## src/rtl/mem_arbiter_if.sv

```systemverilog
// mem_arbiter_if
//   Bundles the fetch port, the data-memory port and the physical memory
//   side of mem_arbiter into one interface.
//   Signal suffixes are relative to the arbiter: *_i is driven into the
//   arbiter and *_o is driven by it.
//
//   Handshake: a requester raises *_req_i and holds its request fields stable.
//   *_gnt_o marks the single cycle in which the request is accepted and
//   forwarded to memory. The requester keeps *_req_i high until its *_rvalid_o
//   pulse, which carries read data or a write acknowledge. Dropping *_req_i
//   before the grant is allowed and has no effect.
//
//   Modports:
//     slave  - the arbiter's view
//     master - the pipeline plus memory model view (testbench)
interface mem_arbiter_if #(
  parameter int ADDRESS_WIDTH = 32,
  parameter int DATA_WIDTH    = 32
);
  logic                     if_req_i;
  logic [ADDRESS_WIDTH-1:0] if_addr_i;
  logic                     if_gnt_o;
  logic                     if_rvalid_o;
  logic [DATA_WIDTH-1:0]    if_rdata_o;

  logic                     dm_req_i;
  logic                     dm_we_i;
  logic [ADDRESS_WIDTH-1:0] dm_addr_i;
  logic [DATA_WIDTH-1:0]    dm_wdata_i;
  logic                     dm_gnt_o;
  logic                     dm_rvalid_o;
  logic [DATA_WIDTH-1:0]    dm_rdata_o;

  logic                     stall_f_o;
  logic                     stall_m_o;

  logic                     mem_req_o;
  logic                     mem_we_o;
  logic [ADDRESS_WIDTH-1:0] mem_addr_o;
  logic [DATA_WIDTH-1:0]    mem_wdata_o;
  logic [DATA_WIDTH-1:0]    mem_rdata_i;

  modport slave (
    input  if_req_i, if_addr_i,
    input  dm_req_i, dm_we_i, dm_addr_i, dm_wdata_i,
    input  mem_rdata_i,
    output if_gnt_o, if_rvalid_o, if_rdata_o,
    output dm_gnt_o, dm_rvalid_o, dm_rdata_o,
    output stall_f_o, stall_m_o,
    output mem_req_o, mem_we_o, mem_addr_o, mem_wdata_o
  );

  modport master (
    output if_req_i, if_addr_i,
    output dm_req_i, dm_we_i, dm_addr_i, dm_wdata_i,
    output mem_rdata_i,
    input  if_gnt_o, if_rvalid_o, if_rdata_o,
    input  dm_gnt_o, dm_rvalid_o, dm_rdata_o,
    input  stall_f_o, stall_m_o,
    input  mem_req_o, mem_we_o, mem_addr_o, mem_wdata_o
  );
endinterface

```

## src/rtl/mem_arbiter.sv

```systemverilog
// mem_arbiter
//   Shares one single-ported, fixed-latency memory between the fetch port
//   and the data-memory port. Only one transaction is outstanding at a time.
//   The data port wins contention.
//   A port is never eligible in its own response cycle, so the two ports
//   alternate when both keep requesting.
//
//   Ports:
//     clk_i    - clock; all state updates on the rising edge
//     rst_i    - asynchronous active-low reset
//     bus      - mem_arbiter_if.slave: fetch port, data port, stalls, memory
//     stateDbg - current FSM state (0 = IDLE, 1 = WAIT)
module mem_arbiter #(
  parameter int ADDRESS_WIDTH = 32,
  parameter int DATA_WIDTH    = 32,
  parameter int MEM_LATENCY   = 2
) (
  input  logic           clk_i,
  input  logic           rst_i,
  mem_arbiter_if.slave   bus,
  output logic           stateDbg
);

  typedef enum logic { IDLE = 1'b0, WAIT = 1'b1 } stateT;
  typedef enum logic { FETCH = 1'b0, DATA = 1'b1 } ownerT;

  stateT      state;
  ownerT      owner;
  logic       ownerWe;
  logic [3:0] cnt;

  logic respCycle;
  logic ifRvalid;
  logic dmRvalid;
  logic arbitrate;
  logic ifElig;
  logic dmElig;
  logic grantIf;
  logic grantDm;
  logic memWe;

  // The response cycle doubles as an arbitration cycle. This lets the other
  // port be granted without a bubble.
  assign respCycle = (state == WAIT) && (cnt == 4'd1);
  assign ifRvalid  = respCycle && (owner == FETCH);
  assign dmRvalid  = respCycle && (owner == DATA);

  // Gating with rst_i keeps the grant and memory outputs quiet while reset
  // is held, even though the requests may already be up.
  assign arbitrate = rst_i && ((state == IDLE) || respCycle);
  assign dmElig    = bus.dm_req_i && !dmRvalid;
  assign ifElig    = bus.if_req_i && !ifRvalid;
  assign grantDm   = arbitrate && dmElig;
  assign grantIf   = arbitrate && ifElig && !dmElig;
  assign memWe     = grantDm && bus.dm_we_i;

  assign bus.if_gnt_o    = grantIf;
  assign bus.dm_gnt_o    = grantDm;
  assign bus.if_rvalid_o = ifRvalid;
  assign bus.dm_rvalid_o = dmRvalid;
  assign bus.if_rdata_o  = ifRvalid ? bus.mem_rdata_i : {DATA_WIDTH{1'b0}};
  assign bus.dm_rdata_o  = (dmRvalid && !ownerWe) ? bus.mem_rdata_i
                                                  : {DATA_WIDTH{1'b0}};

  assign bus.stall_f_o = bus.if_req_i && !ifRvalid;
  assign bus.stall_m_o = bus.dm_req_i && !dmRvalid;

  assign bus.mem_req_o   = grantDm || grantIf;
  assign bus.mem_we_o    = memWe;
  assign bus.mem_addr_o  = grantDm ? bus.dm_addr_i :
                           grantIf ? bus.if_addr_i : {ADDRESS_WIDTH{1'b0}};
  assign bus.mem_wdata_o = memWe ? bus.dm_wdata_i : {DATA_WIDTH{1'b0}};

  assign stateDbg = (state == WAIT);

  // cnt is loaded with the latency on a grant.
  // It reaches 1 in the response cycle.
  always_ff @(posedge clk_i or negedge rst_i) begin
    if (!rst_i) begin
      state   <= IDLE;
      cnt     <= 4'd0;
      owner   <= FETCH;
      ownerWe <= 1'b0;
    end else if (grantDm || grantIf) begin
      state   <= WAIT;
      cnt     <= 4'(MEM_LATENCY);
      owner   <= grantDm ? DATA : FETCH;
      ownerWe <= memWe;
    end else if (state == WAIT) begin
      if (cnt == 4'd1) begin
        state <= IDLE;
        cnt   <= 4'd0;
      end else begin
        cnt <= cnt - 4'd1;
      end
    end
  end

endmodule

```

## src/flat_wrapper.sv

```systemverilog
// flat-port wrapper written by rule: the top's interface ports become plain ports
module mem_arbiter_flat 
#(
  parameter int ADDRESS_WIDTH = 32,
  parameter int DATA_WIDTH    = 32,
  parameter int MEM_LATENCY   = 2
)
  (clk_i, rst_i, stateDbg, bus_if_req_i, bus_if_addr_i, bus_dm_req_i, bus_dm_we_i, bus_dm_addr_i, bus_dm_wdata_i, bus_mem_rdata_i, bus_if_gnt_o, bus_if_rvalid_o, bus_if_rdata_o, bus_dm_gnt_o, bus_dm_rvalid_o, bus_dm_rdata_o, bus_stall_f_o, bus_stall_m_o, bus_mem_req_o, bus_mem_we_o, bus_mem_addr_o, bus_mem_wdata_o);
  mem_arbiter_if #(.ADDRESS_WIDTH(ADDRESS_WIDTH), .DATA_WIDTH(DATA_WIDTH)) bus_i ();
  input  logic clk_i;
  input  logic rst_i;
  output logic stateDbg;
  input wire logic [$bits(bus_i.if_req_i)-1:0] bus_if_req_i;
  input wire logic [$bits(bus_i.if_addr_i)-1:0] bus_if_addr_i;
  input wire logic [$bits(bus_i.dm_req_i)-1:0] bus_dm_req_i;
  input wire logic [$bits(bus_i.dm_we_i)-1:0] bus_dm_we_i;
  input wire logic [$bits(bus_i.dm_addr_i)-1:0] bus_dm_addr_i;
  input wire logic [$bits(bus_i.dm_wdata_i)-1:0] bus_dm_wdata_i;
  input wire logic [$bits(bus_i.mem_rdata_i)-1:0] bus_mem_rdata_i;
  output wire logic [$bits(bus_i.if_gnt_o)-1:0] bus_if_gnt_o;
  output wire logic [$bits(bus_i.if_rvalid_o)-1:0] bus_if_rvalid_o;
  output wire logic [$bits(bus_i.if_rdata_o)-1:0] bus_if_rdata_o;
  output wire logic [$bits(bus_i.dm_gnt_o)-1:0] bus_dm_gnt_o;
  output wire logic [$bits(bus_i.dm_rvalid_o)-1:0] bus_dm_rvalid_o;
  output wire logic [$bits(bus_i.dm_rdata_o)-1:0] bus_dm_rdata_o;
  output wire logic [$bits(bus_i.stall_f_o)-1:0] bus_stall_f_o;
  output wire logic [$bits(bus_i.stall_m_o)-1:0] bus_stall_m_o;
  output wire logic [$bits(bus_i.mem_req_o)-1:0] bus_mem_req_o;
  output wire logic [$bits(bus_i.mem_we_o)-1:0] bus_mem_we_o;
  output wire logic [$bits(bus_i.mem_addr_o)-1:0] bus_mem_addr_o;
  output wire logic [$bits(bus_i.mem_wdata_o)-1:0] bus_mem_wdata_o;
  assign bus_i.if_req_i = bus_if_req_i;
  assign bus_i.if_addr_i = bus_if_addr_i;
  assign bus_i.dm_req_i = bus_dm_req_i;
  assign bus_i.dm_we_i = bus_dm_we_i;
  assign bus_i.dm_addr_i = bus_dm_addr_i;
  assign bus_i.dm_wdata_i = bus_dm_wdata_i;
  assign bus_i.mem_rdata_i = bus_mem_rdata_i;
  assign bus_if_gnt_o = bus_i.if_gnt_o;
  assign bus_if_rvalid_o = bus_i.if_rvalid_o;
  assign bus_if_rdata_o = bus_i.if_rdata_o;
  assign bus_dm_gnt_o = bus_i.dm_gnt_o;
  assign bus_dm_rvalid_o = bus_i.dm_rvalid_o;
  assign bus_dm_rdata_o = bus_i.dm_rdata_o;
  assign bus_stall_f_o = bus_i.stall_f_o;
  assign bus_stall_m_o = bus_i.stall_m_o;
  assign bus_mem_req_o = bus_i.mem_req_o;
  assign bus_mem_we_o = bus_i.mem_we_o;
  assign bus_mem_addr_o = bus_i.mem_addr_o;
  assign bus_mem_wdata_o = bus_i.mem_wdata_o;
  mem_arbiter #(.ADDRESS_WIDTH(ADDRESS_WIDTH), .DATA_WIDTH(DATA_WIDTH), .MEM_LATENCY(MEM_LATENCY)) u_core (.clk_i(clk_i), .rst_i(rst_i), .bus(bus_i), .stateDbg(stateDbg));
endmodule
```

## config.mk

```make
export PLATFORM = asap7
export DESIGN_NAME = mem_arbiter_flat
export DESIGN_NICKNAME = d
export VERILOG_FILES = /design/src/rtl/mem_arbiter_if.sv /design/src/rtl/mem_arbiter.sv /design/src/flat_wrapper.sv
export SDC_FILE = /design/constraint.sdc
export NUM_CORES = 1
export LEC_CHECK = 0
export ABC_AREA = 1
export BUFFER_PORTS_ARGS = -buffer_cell BUFx4_ASAP7_75t_R
export CAP_MARGIN = 5
export CORE_MARGIN = 0.75
export CORE_UTILIZATION = 35
export CORNER = BC
export DETAILED_ROUTE_END_ITERATION = 12
export GPL_TIMING_DRIVEN = 0
export PLACE_DENSITY = 0.81
export SLEW_MARGIN = 20
export SYNTH_ARGS = -nofsm -noshare
export SYNTH_HDL_FRONTEND = slang
export SYNTH_SLANG_ARGS = --single-unit
```

## constraint.sdc

```tcl
# times in ps, capacitances in fF
create_clock -name clk_i -period 281 [get_ports clk_i]
set_input_delay 56.2 -clock clk_i [delete_from_list [all_inputs] [get_ports clk_i]]
set_output_delay 56.2 -clock clk_i [all_outputs]
set_load 1 [all_outputs]
```

Word level (Yosys, flattened, before mapping)
Index checks and enable logic that the tools add are counted.
Cells by class
  add/sub/neg operators: 1
  $mul: 0
  divide/modulo/power cells: 0
  $lt $le $gt $ge: 0
  equality and inequality tests: 1
  shifts and indexed selects: 0
  multiplexer cells: 12
  bitwise gates (word level): 2
  reductions and logical operators: 18
Operators by type and width (number)
  2-to-1 mux 32 bit: 5
  2-to-1 mux 4 bit: 3
  logical AND 1 bit: 11
  == test 4 x 1 -> 1 bit (second input constant): 1
  zero test 1 bit: 4
  2-to-1 mux 1 bit: 4
  subtractor 4 x 1 -> 4 bit (second input constant): 1
  logical OR 1 bit: 2
  inverter 1 bit: 2
  nonzero test 2 bit: 1
Word-level totals
  register bits after elaboration: 7
  latch bits: 0
  bits in writable memories: 0
  ROM bits: 0
  bits of input ports: 133
  output and inout bits: 137
  word-level logic and storage cells: 38
  memories: 0

Logic depth before layout (Yosys ltp)
Gate-level depths: netlist of run 1.
  depth in word-level cells: 9
  gate-level depth with buffers: 9
  mapped depth without buffers: 7

Worst setup path before layout of run 1
OpenSTA, ideal clock, no wires.
  path kind: reg2out
  start: register u_core.cnt[1]
  end: output port bus_mem_wdata_o[10]
  arrival time: 179.3 ps
  data required time: 224.8 ps
  path slack: 45.5 ps
  stages on the path, launching flop included: 10
  path buffers: 2
  cell sequence: DFFASRHQNx1 -> INVx1 -> NOR2x1 -> NAND2x1 -> AOI21x1 -> BUFx6f -> NAND2x2 -> NOR2x2 -> BUFx3 -> AND2x2
On the way
  cells in the longest elaborated chain, start to end: 8
  elaborated cells between the ends (all ways): 10
  classes of those cells: 1 x eq/ne; 1 x mux; 8 x reduce/logical
RTL lines
  start: declaration: RTL line mem_arbiter.sv:30  | logic [3:0] cnt;
  start signal: assignment: RTL line mem_arbiter.sv:86  | cnt <= 4'(MEM_LATENCY);
  start signal: assignment: RTL line mem_arbiter.sv:94  | cnt <= cnt - 4'd1;
  == test 4 x 1 -> 1 bit *: RTL line mem_arbiter.sv:44  | assign respCycle = (state == WAIT) && (cnt == 4'd1);
  logical AND 1 bit *: RTL line mem_arbiter.sv:44
  logical AND 1 bit: RTL line mem_arbiter.sv:46  | assign dmRvalid = respCycle && (owner == DATA);
  zero test 1 bit: RTL line mem_arbiter.sv:51  | assign dmElig = bus.dm_req_i && !dmRvalid;
  logical AND 1 bit: RTL line mem_arbiter.sv:51
  logical AND 1 bit *: RTL line mem_arbiter.sv:53  | assign grantDm = arbitrate && dmElig;
  logical AND 1 bit *: RTL line mem_arbiter.sv:55  | assign memWe = grantDm && bus.dm_we_i;
  2-to-1 mux 32 bit *: RTL line mem_arbiter.sv:72  | assign bus.mem_wdata_o = memWe ? bus.dm_wdata_i : {DATA_WIDTH{1'b0}};
  end: declaration: RTL line flat_wrapper.sv:31  | output wire logic [$bits(bus_i.mem_wdata_o)-1:0] bus_mem_wdata_o;
Every way passes the cells marked *; elsewhere a longest branch is shown, timed or not.

Worst setup path after layout of run 1
  start: register u_core.cnt[0]
  end: output port bus_mem_addr_o[20]
On the way
  cells in the longest elaborated chain, start to end: 9
  elaborated cells between the ends (all ways): 16
  classes of those cells: 1 x eq/ne; 2 x mux; 13 x reduce/logical
RTL lines
  == test 4 x 1 -> 1 bit *: RTL line mem_arbiter.sv:44
  logical AND 1 bit *: RTL line mem_arbiter.sv:44
  logical AND 1 bit (on tied branches): RTL line mem_arbiter.sv:45, mem_arbiter.sv:46
  zero test 1 bit (on tied branches): RTL line mem_arbiter.sv:52, mem_arbiter.sv:51
  logical AND 1 bit (on tied branches): RTL line mem_arbiter.sv:52, mem_arbiter.sv:51
  logical AND 1 bit or zero test 1 bit (tied branches): RTL line mem_arbiter.sv:54  | assign grantIf = arbitrate && ifElig && !dmElig;
  logical AND 1 bit: RTL line mem_arbiter.sv:54
  2-to-1 mux 32 bit: RTL line mem_arbiter.sv:71  | grantIf ? bus.if_addr_i : {ADDRESS_WIDTH{1'b0}};
  2-to-1 mux 32 bit *: RTL line mem_arbiter.sv:70  | assign bus.mem_addr_o = grantDm ? bus.dm_addr_i :
  end: declaration: RTL line flat_wrapper.sv:30  | output wire logic [$bits(bus_i.mem_addr_o)-1:0] bus_mem_addr_o;
Marks and branches as above.

==> results of run 1 <==
-- layer usage --
layer  routed length, um  GRT usage
M7                     0          0
M6                     0          0
M4                   206     0.0685
M2                   322      0.211
M3                   441      0.209
M5                    98     0.0541
-- power groups by stage --
stage	clock network, mW	logic, mW	registers, mW
5_1_grt	0.0347	0.626	0.0842
2_1_floorplan	0	0.328	0.0833
6_report	0.0324	0.600	0.0825
4_1_cts	0.0328	0.589	0.0819
3_3_place_gp	0	0.555	0.0847
3_5_place_dp	0	0.559	0.0851
-- through the flow --
stage / hold WS, ps / setup TNS, ps / cell area (um^2)
floorplan: 38.2 / 0 / 29.8
global placement: 40.6 / 0 / 59.2
detailed placement: 41.0 / 0 / 59.2
CTS: 26.2 / -26.1 / 60.3
global route: 25.1 / -324 / 61.5
finish: 26.6 / 0 / 61.5
-- worst max-delay path, cell delays in order (launching register included) --
cell         delay [ps]
DFFASRHQNx1          50
INVx1                12
NAND2x1               9
NOR3x1               12
BUFx3                17
AOI21x1              14
NAND3x2              25
BUFx4f               24
OAI21x1               9
BUFx4                20
-- timing repair --
item                                    in CTS  in global routing
pin swaps                                    3                  5
gates resized for setup                      3                 15
hold endpoints to repair                     0                  0
setup buffers                                9                  8
endpoints found under the setup margin      59                105
-- flip-flops by register name, summed over array words and instances (netlist names) --
signal,cells
u_core.stateDbg,1
u_core.ownerWe,1
u_core.cnt,4
u_core.owner,1
-- layout make-up --
| type | instances | area, um^2 |
|---|---|---|
| multi-input cells | 195 | 21.5 |
| clock buffers | 4 | 0.292 |
| fillers | 448 | 20.3 |
| well taps | 66 | 1.92 |
| flip-flops and latches | 7 | 2.65 |
| inverters | 77 | 3.38 |
| repair buffers | 286 | 29.0 |
| plain buffers | 21 | 2.41 |
| tie cells | 7 | 0.306 |
-- cells in the mapped netlist --
library cell and number:
AND2x2 33, AND3x1 1, AO21x1 1, AOI21x1 5
BUFx2 6, BUFx3 9, BUFx6f 6, DFFASRHQNx1 7
INVx1 76, INVx2 1, NAND2x1 8, NAND2x2 1
NAND3x1 35, NAND3x2 1, NOR2x1 68, NOR2x2 1
NOR3x1 1, OAI21x1 37, OR2x2 1, TIEHIx1 1
XNOR2x2 2
-- cells by family (layout without fill, tap and decap cells) --
family | after synthesis | count (layout) | synth area share
AO/OA/AOI/OAI | 43 | 43 | 0.169
XOR/XNOR | 2 | 2 | 0.0109
buffers and inverters | 98 | 388 | 0.185
flip-flops | 7 | 7 | 0.0898
other | 1 | 7 | 0.00148
AND/OR/NAND/NOR | 150 | 150 | 0.544
-- path summary, 6_finish.rpt --
kind                                start                 end  cells after the start
min                                 rst_i       u_core.cnt[3]                      1
max in group asynchronous           rst_i     u_core.stateDbg                      1
max                         u_core.cnt[0]  bus_mem_addr_o[20]                      9
min in group clk_i         u_core.ownerWe      u_core.ownerWe                      1
max reg2reg                 u_core.cnt[1]       u_core.cnt[2]                      9
min reg2reg                u_core.ownerWe      u_core.ownerWe                      1
==> results.toml, run 1 <==
[routing]
postRouteWirelength_mm = 1.07
wl_per_cell_um = 1.61
vias_per_cell = 5.27
first_pass_iters = 3
postRouteAntennaNets = 0
post-route-drc-count = 0
drt_iter0_markers = 19
num_vias = 3491

[final_layout]
area_delta_synth_final_pct = 108
antenna_cells = 0
layout_commonest_cell = "BUFx4"
utilization = 0.752
final_cell_mix = "BUFx4, INVx1, NOR2x1"
nNetsFinal = 731
drive_gt1_frac = 0.590
fin_cells = 663

[timing]
fin_crit_sh = 0.996
max_freq_mhz = 3570
setup_viol = 0
setup_slack_ps = 1.08
finalCriticalPeriod_ps = 280
worstMarginPinSlew_ps = 48.1
fin_skew_ps = 1.15
maxSlewViolCount = 0
relSlewSlack = 0.850
hold_viol_final = 0
rsz0062_at_grt = "true"

[logic_synthesis]
synth_top_area_share = 0.201
ys_warn_count = 1
synth.area.top_cells = "NOR2x1, NAND3x1, OAI21x1, INVx1, AND2x2"
ys_ff_latch = 7
ys_seq_area_frac = 0.0898
syn_area_um2 = 29.6
synth_cell_types = 21
syn_avg_cell_area_um2 = 0.0982
yosysTopAreaCell = "NOR2x1"
synth_cells = 301

[cts]
cts_max_level = 1
worstSkewPairLatency_ps = 27
cts-buffers-inserted = 3
hold_buffers = 0
clkSinkCount = 7
cts_tree = "done"
root_buffer = "BUFx2"
path_clk_slew_ps = 11
clk_path_buf_depth = 2

[placed_design]
io_buffers = 269
dp.cells = 642
place_congestion = 0.584
place_worst_setup_slack_ps = 16.3
dp_hpwl_um = 973

[pwr]
powerDensity_nw_per_um2 = 11600
clock_power_share = 0.045
switchingPower_mw = 0.307
p_comb_frac = 0.839
peakVddDrop_v = 0.00324
p_int_mw = 0.408
p_leak_nw = 43.3
power.total_mw = 0.715
pwr-share-seq = 0.115
netSwitchingFraction = 0.429

[critical_path]
start_kind = "flip-flop"
rrSetupSlack_ps = 95
worstSetupPathType = "reg2out"
cp.arrival_ps = 224
crit_path_max_fanout = 10
end_kind = "primary output"
crit_required_ps = 225

[grt]
grt_start_max_net_pins = 11
grt_first_pass_wirelength_mm = 1.63
grt-ovfl-total = 0
grt.total_usage = 0.110
grt_pass1_vias = 3556

[worst_hold_path]
hold_path_class = "in2async"

[floorplan]
num_rows = 33
core_area_um2 = 81.8
io_pins = 270
die_w_um = 10.7
initial_utilization = 0.361
die_y_um = 10.7
dieArea_um2 = 114

[run_status]
outcome = "complete, no violations"

[flow_run]
drv_cap = 0
Power figures use the tool's default switching activity.
==> run 2: changes to the inputs <==
- CORE_UTILIZATION: 35 -> 33
- CTS_BUF_LIST: not set -> BUFx4_ASAP7_75t_R
- CTS_CLUSTER_DIAMETER: not set -> 50
- PLACE_DENSITY: 0.81 -> 0.8
- clock period: 281 -> 240 ps (I/O delays scaled with it)
==> run 2 against run 1 <==
The run now ends with setup timing unresolved. Register-to-register slack worse by 51 ps. Clock skew down 0.35 ps. Critical endpoint is now bus_dm_rdata_o[23]. Global-route usage up 0.53 points. Cell count up 3.9%. First-iteration DRC count up 89%. Cell area up 7.8%. Sequential power up 16%. Clock power up 72%. Sequential share of layout area down 0.31 points. Worst hold slack worse by 14 ps. Largest cell class unchanged.
==> results.toml, run 2 (synthesized netlist as in run 1, its figures left out) <==
[final_layout]
antenna_cells = 0
nNetsFinal = 755
final_cell_mix = "BUFx4, INVx1, NOR2x1"
layout_commonest_cell = "BUFx4"
largest_register_ffs = 4
area_delta_synth_final_pct = 124
drive_gt1_frac = 0.620
utilization = 0.764
regMostFlops = "u_core.cnt"

[floorplan]
num_rows = 34
die_y_um = 11.0
initial_utilization = 0.341
core_area_um2 = 86.8
die_w_um = 11.0
dieArea_um2 = 120
io_pins = 270

[critical_path]
crit_chain = "NOR2x1 > BUFx3 > NAND3x1 > NOR2x1 > NAND2x2 > BUFx6f > NOR2x1 > BUFx4"
crit_path_max_fanout = 8
worstSetupPathType = "reg2out"
cp.arrival_ps = 232
ff2ff_path_depth = 9
start_kind = "flip-flop"
crit_required_ps = 192
end_kind = "primary output"
cp_slowest_stage_delay_ps = 52
critPathMostFrequentCell = "NOR2x1"
slowest_stage = "DFFASRHQNx1"

[cts]
cts_tree = "done"
path_clk_slew_ps = 9
clkSinkCount = 7
worstSkewPairLatency_ps = 34
cts-buffers-inserted = 3
clk_path_buf_depth = 2
cts_max_level = 1
root_buffer = "BUFx4"

[grt]
grt_first_pass_wirelength_mm = 1.83
grt_use_m4 = 0.0735
grt_start_max_net_pins = 11
grt_pass1_vias = 3888
m2_usage = 0.211
grt.total_usage = 0.116
busiest_layer = "M3"
grt-ovfl-total = 0
globalRoutem3Util = 0.228

[routing]
postRouteAntennaNets = 0
post-route-drc-count = 0
wl_m3_um = 524
drt_iter0_markers = 36
vias_per_cell = 5.42
num_vias = 3732
drt-m2-wl_um = 373
dr_wl_m4_um = 167
first_pass_iters = 4
wl_per_cell_um = 1.70
postRouteWirelength_mm = 1.17

[run_status]
violations = "setup timing"
outcome = "finished, violations left"

[timing]
relSlewSlack = 0.864
setup_viol = 134
hold_ws_ps = 12.5
max_freq_mhz = 3570
worstMarginPinSlew_ps = 43.4
finalCriticalPeriod_ps = 280
hold_viol_final = 0
rsz0062_at_grt = "true"
fin_skew_ps = 0.795
maxSlewViolCount = 0
setup_slack_ps = -40.1
fin_crit_sh = 1.17

[placed_design]
dp_hpwl_um = 988
place_worst_setup_slack_ps = -16.8
io_buffers = 269
place_congestion = 0.592

[pwr]
peakVddDrop_v = 0.00432
p_leak_nw = 50.1
powerDensity_nw_per_um2 = 14500

[worst_hold_path]
hold_path_class = "in2async"

[flow_run]
drv_cap = 0
run 2: worst paths after layout:
path                                startpoint            endpoint  slack, ps
worst max-delay path             u_core.cnt[0]  bus_dm_rdata_o[23]        -40
worst min-delay path                     rst_i       u_core.cnt[2]         12
worst max register to register   u_core.cnt[0]       u_core.cnt[2]         44
worst min register to register  u_core.ownerWe      u_core.ownerWe         43
max in group asynchronous                rst_i       u_core.cnt[1]        217
min in group clk_i                 bus_dm_we_i      u_core.ownerWe         36
run 2: metrics by stage:
stage               setup TNS [ps]  instance area, um^2  power [mW]  std cells
global placement              -646                 59.3       0.750        644
detailed placement            -704                 59.3       0.754        644
global route                 -5577                 66.3       0.996        689
finish                       -4652                 66.3       0.961        689
floorplan                        0                 29.8       0.481        307
CTS                          -4305                 64.4       0.932        681
run 2: where the power goes:
part           switching, mW  total (mW)  leakage, nW  internal, mW
clock network         0.0164      0.0558        0.304        0.0394
logic                  0.359       0.809         49.0         0.449
registers             0.0210      0.0961        0.810        0.0751
total                  0.397       0.961         50.1         0.564
run 2: metal layers:
layer / up-vias / part of all wire
M7: - / 0
M6: 0 / 0
M5: 0 / 0.089
M4: 137 / 0.14
M3: 327 / 0.45
M2: 1750 / 0.32
M1: 1518 / -
run 2: worst max-delay path: cells and delay by family (launching register included):
kind,cells,cell delay [ps]
and+or+nand+nor,5,84
DFF,1,52
buffers and inverters,3,58
run 2: timing repair:
action / in CTS / in global routing
cloned: 8 / 4
gates resized for setup: 80 / 32
hold buffers: 0 / 0
endpoints found under the setup margin: 131 / 136
pin swaps: 37 / 7
setup buffers: 26 / 5
run 2: area by class of cell:
cell class | count | area [um^2]
well taps | 68 | 1.98
multi-input cells | 196 | 22.2
fillers | 464 | 20.5
inverters | 77 | 3.43
plain buffers | 21 | 2.84
flip-flops and latches | 7 | 2.65
repair buffers | 309 | 32.4
tie cells | 7 | 0.306
clock buffers | 4 | 0.408
==> run 3: changes to the inputs <==
- CORE_UTILIZATION: 33 -> 35
- PLACE_DENSITY: 0.8 -> 0.81
- clock period: 240 -> 340 ps (I/O delays scaled with it)
==> run 3 against run 2 <==
Sequential share of layout area rose by 0.45 points. Critical path depth increased by 2. Worst setup slack gained 67 ps. Highest routed layer unchanged. Global-route usage shrank 0.69 points. Largest cell class unchanged. Largest power group unchanged. The run now ends clean.
==> results.toml, run 3 (synthesized netlist as in run 1, its figures left out) <==
[critical_path]
cp_num_buf_inv = 4
start_kind = "flip-flop"
crit_family = "simple AND/OR/NAND/NOR gates"
worstSetupPathType = "reg2out"
slowest_stage = "DFFASRHQNx1"
crit_chain = "INVx1 > NOR2x1 > NAND2x1 > AOI21x1 > BUFx6f > NAND2x2 > NOR2x2 > BUFx3 > AND2x2 > BUFx4"
crit_required_ps = 272
end_kind = "primary output"
cp_slowest_stage_delay_ps = 49
crit_path_max_fanout = 10
cp.arrival_ps = 245

[cts]
cts_resized = 0
clkSinkCount = 7
clk_path_buf_depth = 2
path_clk_slew_ps = 9
worstSkewPairLatency_ps = 34
root_buffer = "BUFx4"
cts_max_level = 1
cts-buffers-inserted = 3
cts_tree = "done"
hold_buffers = 0
post-cts-setup-buffers = 0

[worst_hold_path]
hold_path_class = "in2async"

[grt]
grt_first_pass_wirelength_mm = 1.61
grt-ovfl-total = 0
grt_start_max_net_pins = 11
grt.total_usage = 0.109
grt_pass1_vias = 3506

[timing]
maxSlewViolCount = 0
max_freq_mhz = 3190
rsz0062_at_grt = "false"
fin_skew_ps = 0.744
worstMarginPinSlew_ps = 53.3
relSlewSlack = 0.833
fin_crit_sh = 0.921
setup_viol = 0
fin_setup_tns_ps = 0
hold_viol_final = 0
finalCriticalPeriod_ps = 313

[placed_design]
placed_cell_area_um2 = 59.2
dp_hpwl_um = 973
io_buffers = 269
place_congestion = 0.584

[final_layout]
regMostFlops = "u_core.cnt"
layout_commonest_cell = "BUFx4"
largest_register_ffs = 4
final_cell_mix = "BUFx4, INVx1, NOR2x1"
area_delta_synth_final_pct = 102
drive_gt1_frac = 0.576
antenna_cells = 0
nNetsFinal = 714
final_area_um2 = 59.6

[run_status]
outcome = "complete, no violations"

[floorplan]
die_w_um = 10.7
dieArea_um2 = 114
initial_utilization = 0.361
die_y_um = 10.7
io_pins = 270
num_rows = 33
core_area_um2 = 81.8

[pwr]
peakVddDrop_v = 0.00263
powerDensity_nw_per_um2 = 9520
p_leak_nw = 41.0

[routing]
post-route-drc-count = 0
drt_iter0_markers = 32
first_pass_iters = 3
postRouteWirelength_mm = 1.04
num_vias = 3443
postRouteAntennaNets = 0
vias_per_cell = 5.33
wl_per_cell_um = 1.61

[flow_run]
drv_cap = 0
run 3: worst paths after layout:
path / endpoint / cells past startpoint / slack, ps / start
setup / recovery: bus_mem_wdata_o[10] / 10 / 27 / u_core.cnt[1]
hold / removal: u_core.cnt[2] / 1 / 32 / rst_i
setup reg to reg: u_core.cnt[2] / 8 / 160 / u_core.cnt[1]
hold reg to reg: u_core.ownerWe / 1 / 41 / u_core.ownerWe
max in group asynchronous: u_core.cnt[0] / 1 / 297 / rst_i
min in group clk_i: u_core.ownerWe / 1 / 41 / u_core.ownerWe
run 3: area by class of cell:
cell class,count,area (um^2)
repair buffers,269,27.5
fillers,454,22.2
multi-input cells,195,21.4
inverters,77,3.38
flip-flops and latches,7,2.65
plain buffers,21,2.10
well taps,66,1.92
clock buffers,4,0.408
tie cells,7,0.306
run 3: through the flow:
step | worst slack (ps) | power, mW | hold slack (ps) | instances | utilization
2_1_floorplan | 92.7 | 0.340 | 38.2 | 307 | -
3_3_place_gp | 55.5 | 0.529 | 40.6 | 642 | 0.724
3_5_place_dp | 54.6 | 0.532 | 41.0 | 642 | 0.724
4_1_cts | 26.7 | 0.572 | 32.2 | 646 | 0.729
5_1_grt | 17.2 | 0.591 | 31.2 | 646 | 0.729
6_report | 26.7 | 0.568 | 32.2 | 646 | 0.729
run 3: power breakdown:
part	switching, mW	internal, mW	total (mW)
logic	0.217	0.242	0.459
clock network	0.0111	0.0278	0.0389
registers	0.0165	0.0530	0.0695
run 3: per-layer routing:
metal | vias to the layer above | wire length (um) | track usage
M3 | 317 | 423 | 0.204
M5 | 0 | 98 | 0.0541
M1 | 1434 | - | -
M6 | 0 | 0 | 0
M7 | - | 0 | 0
M4 | 117 | 203 | 0.0682
M2 | 1575 | 312 | 0.209
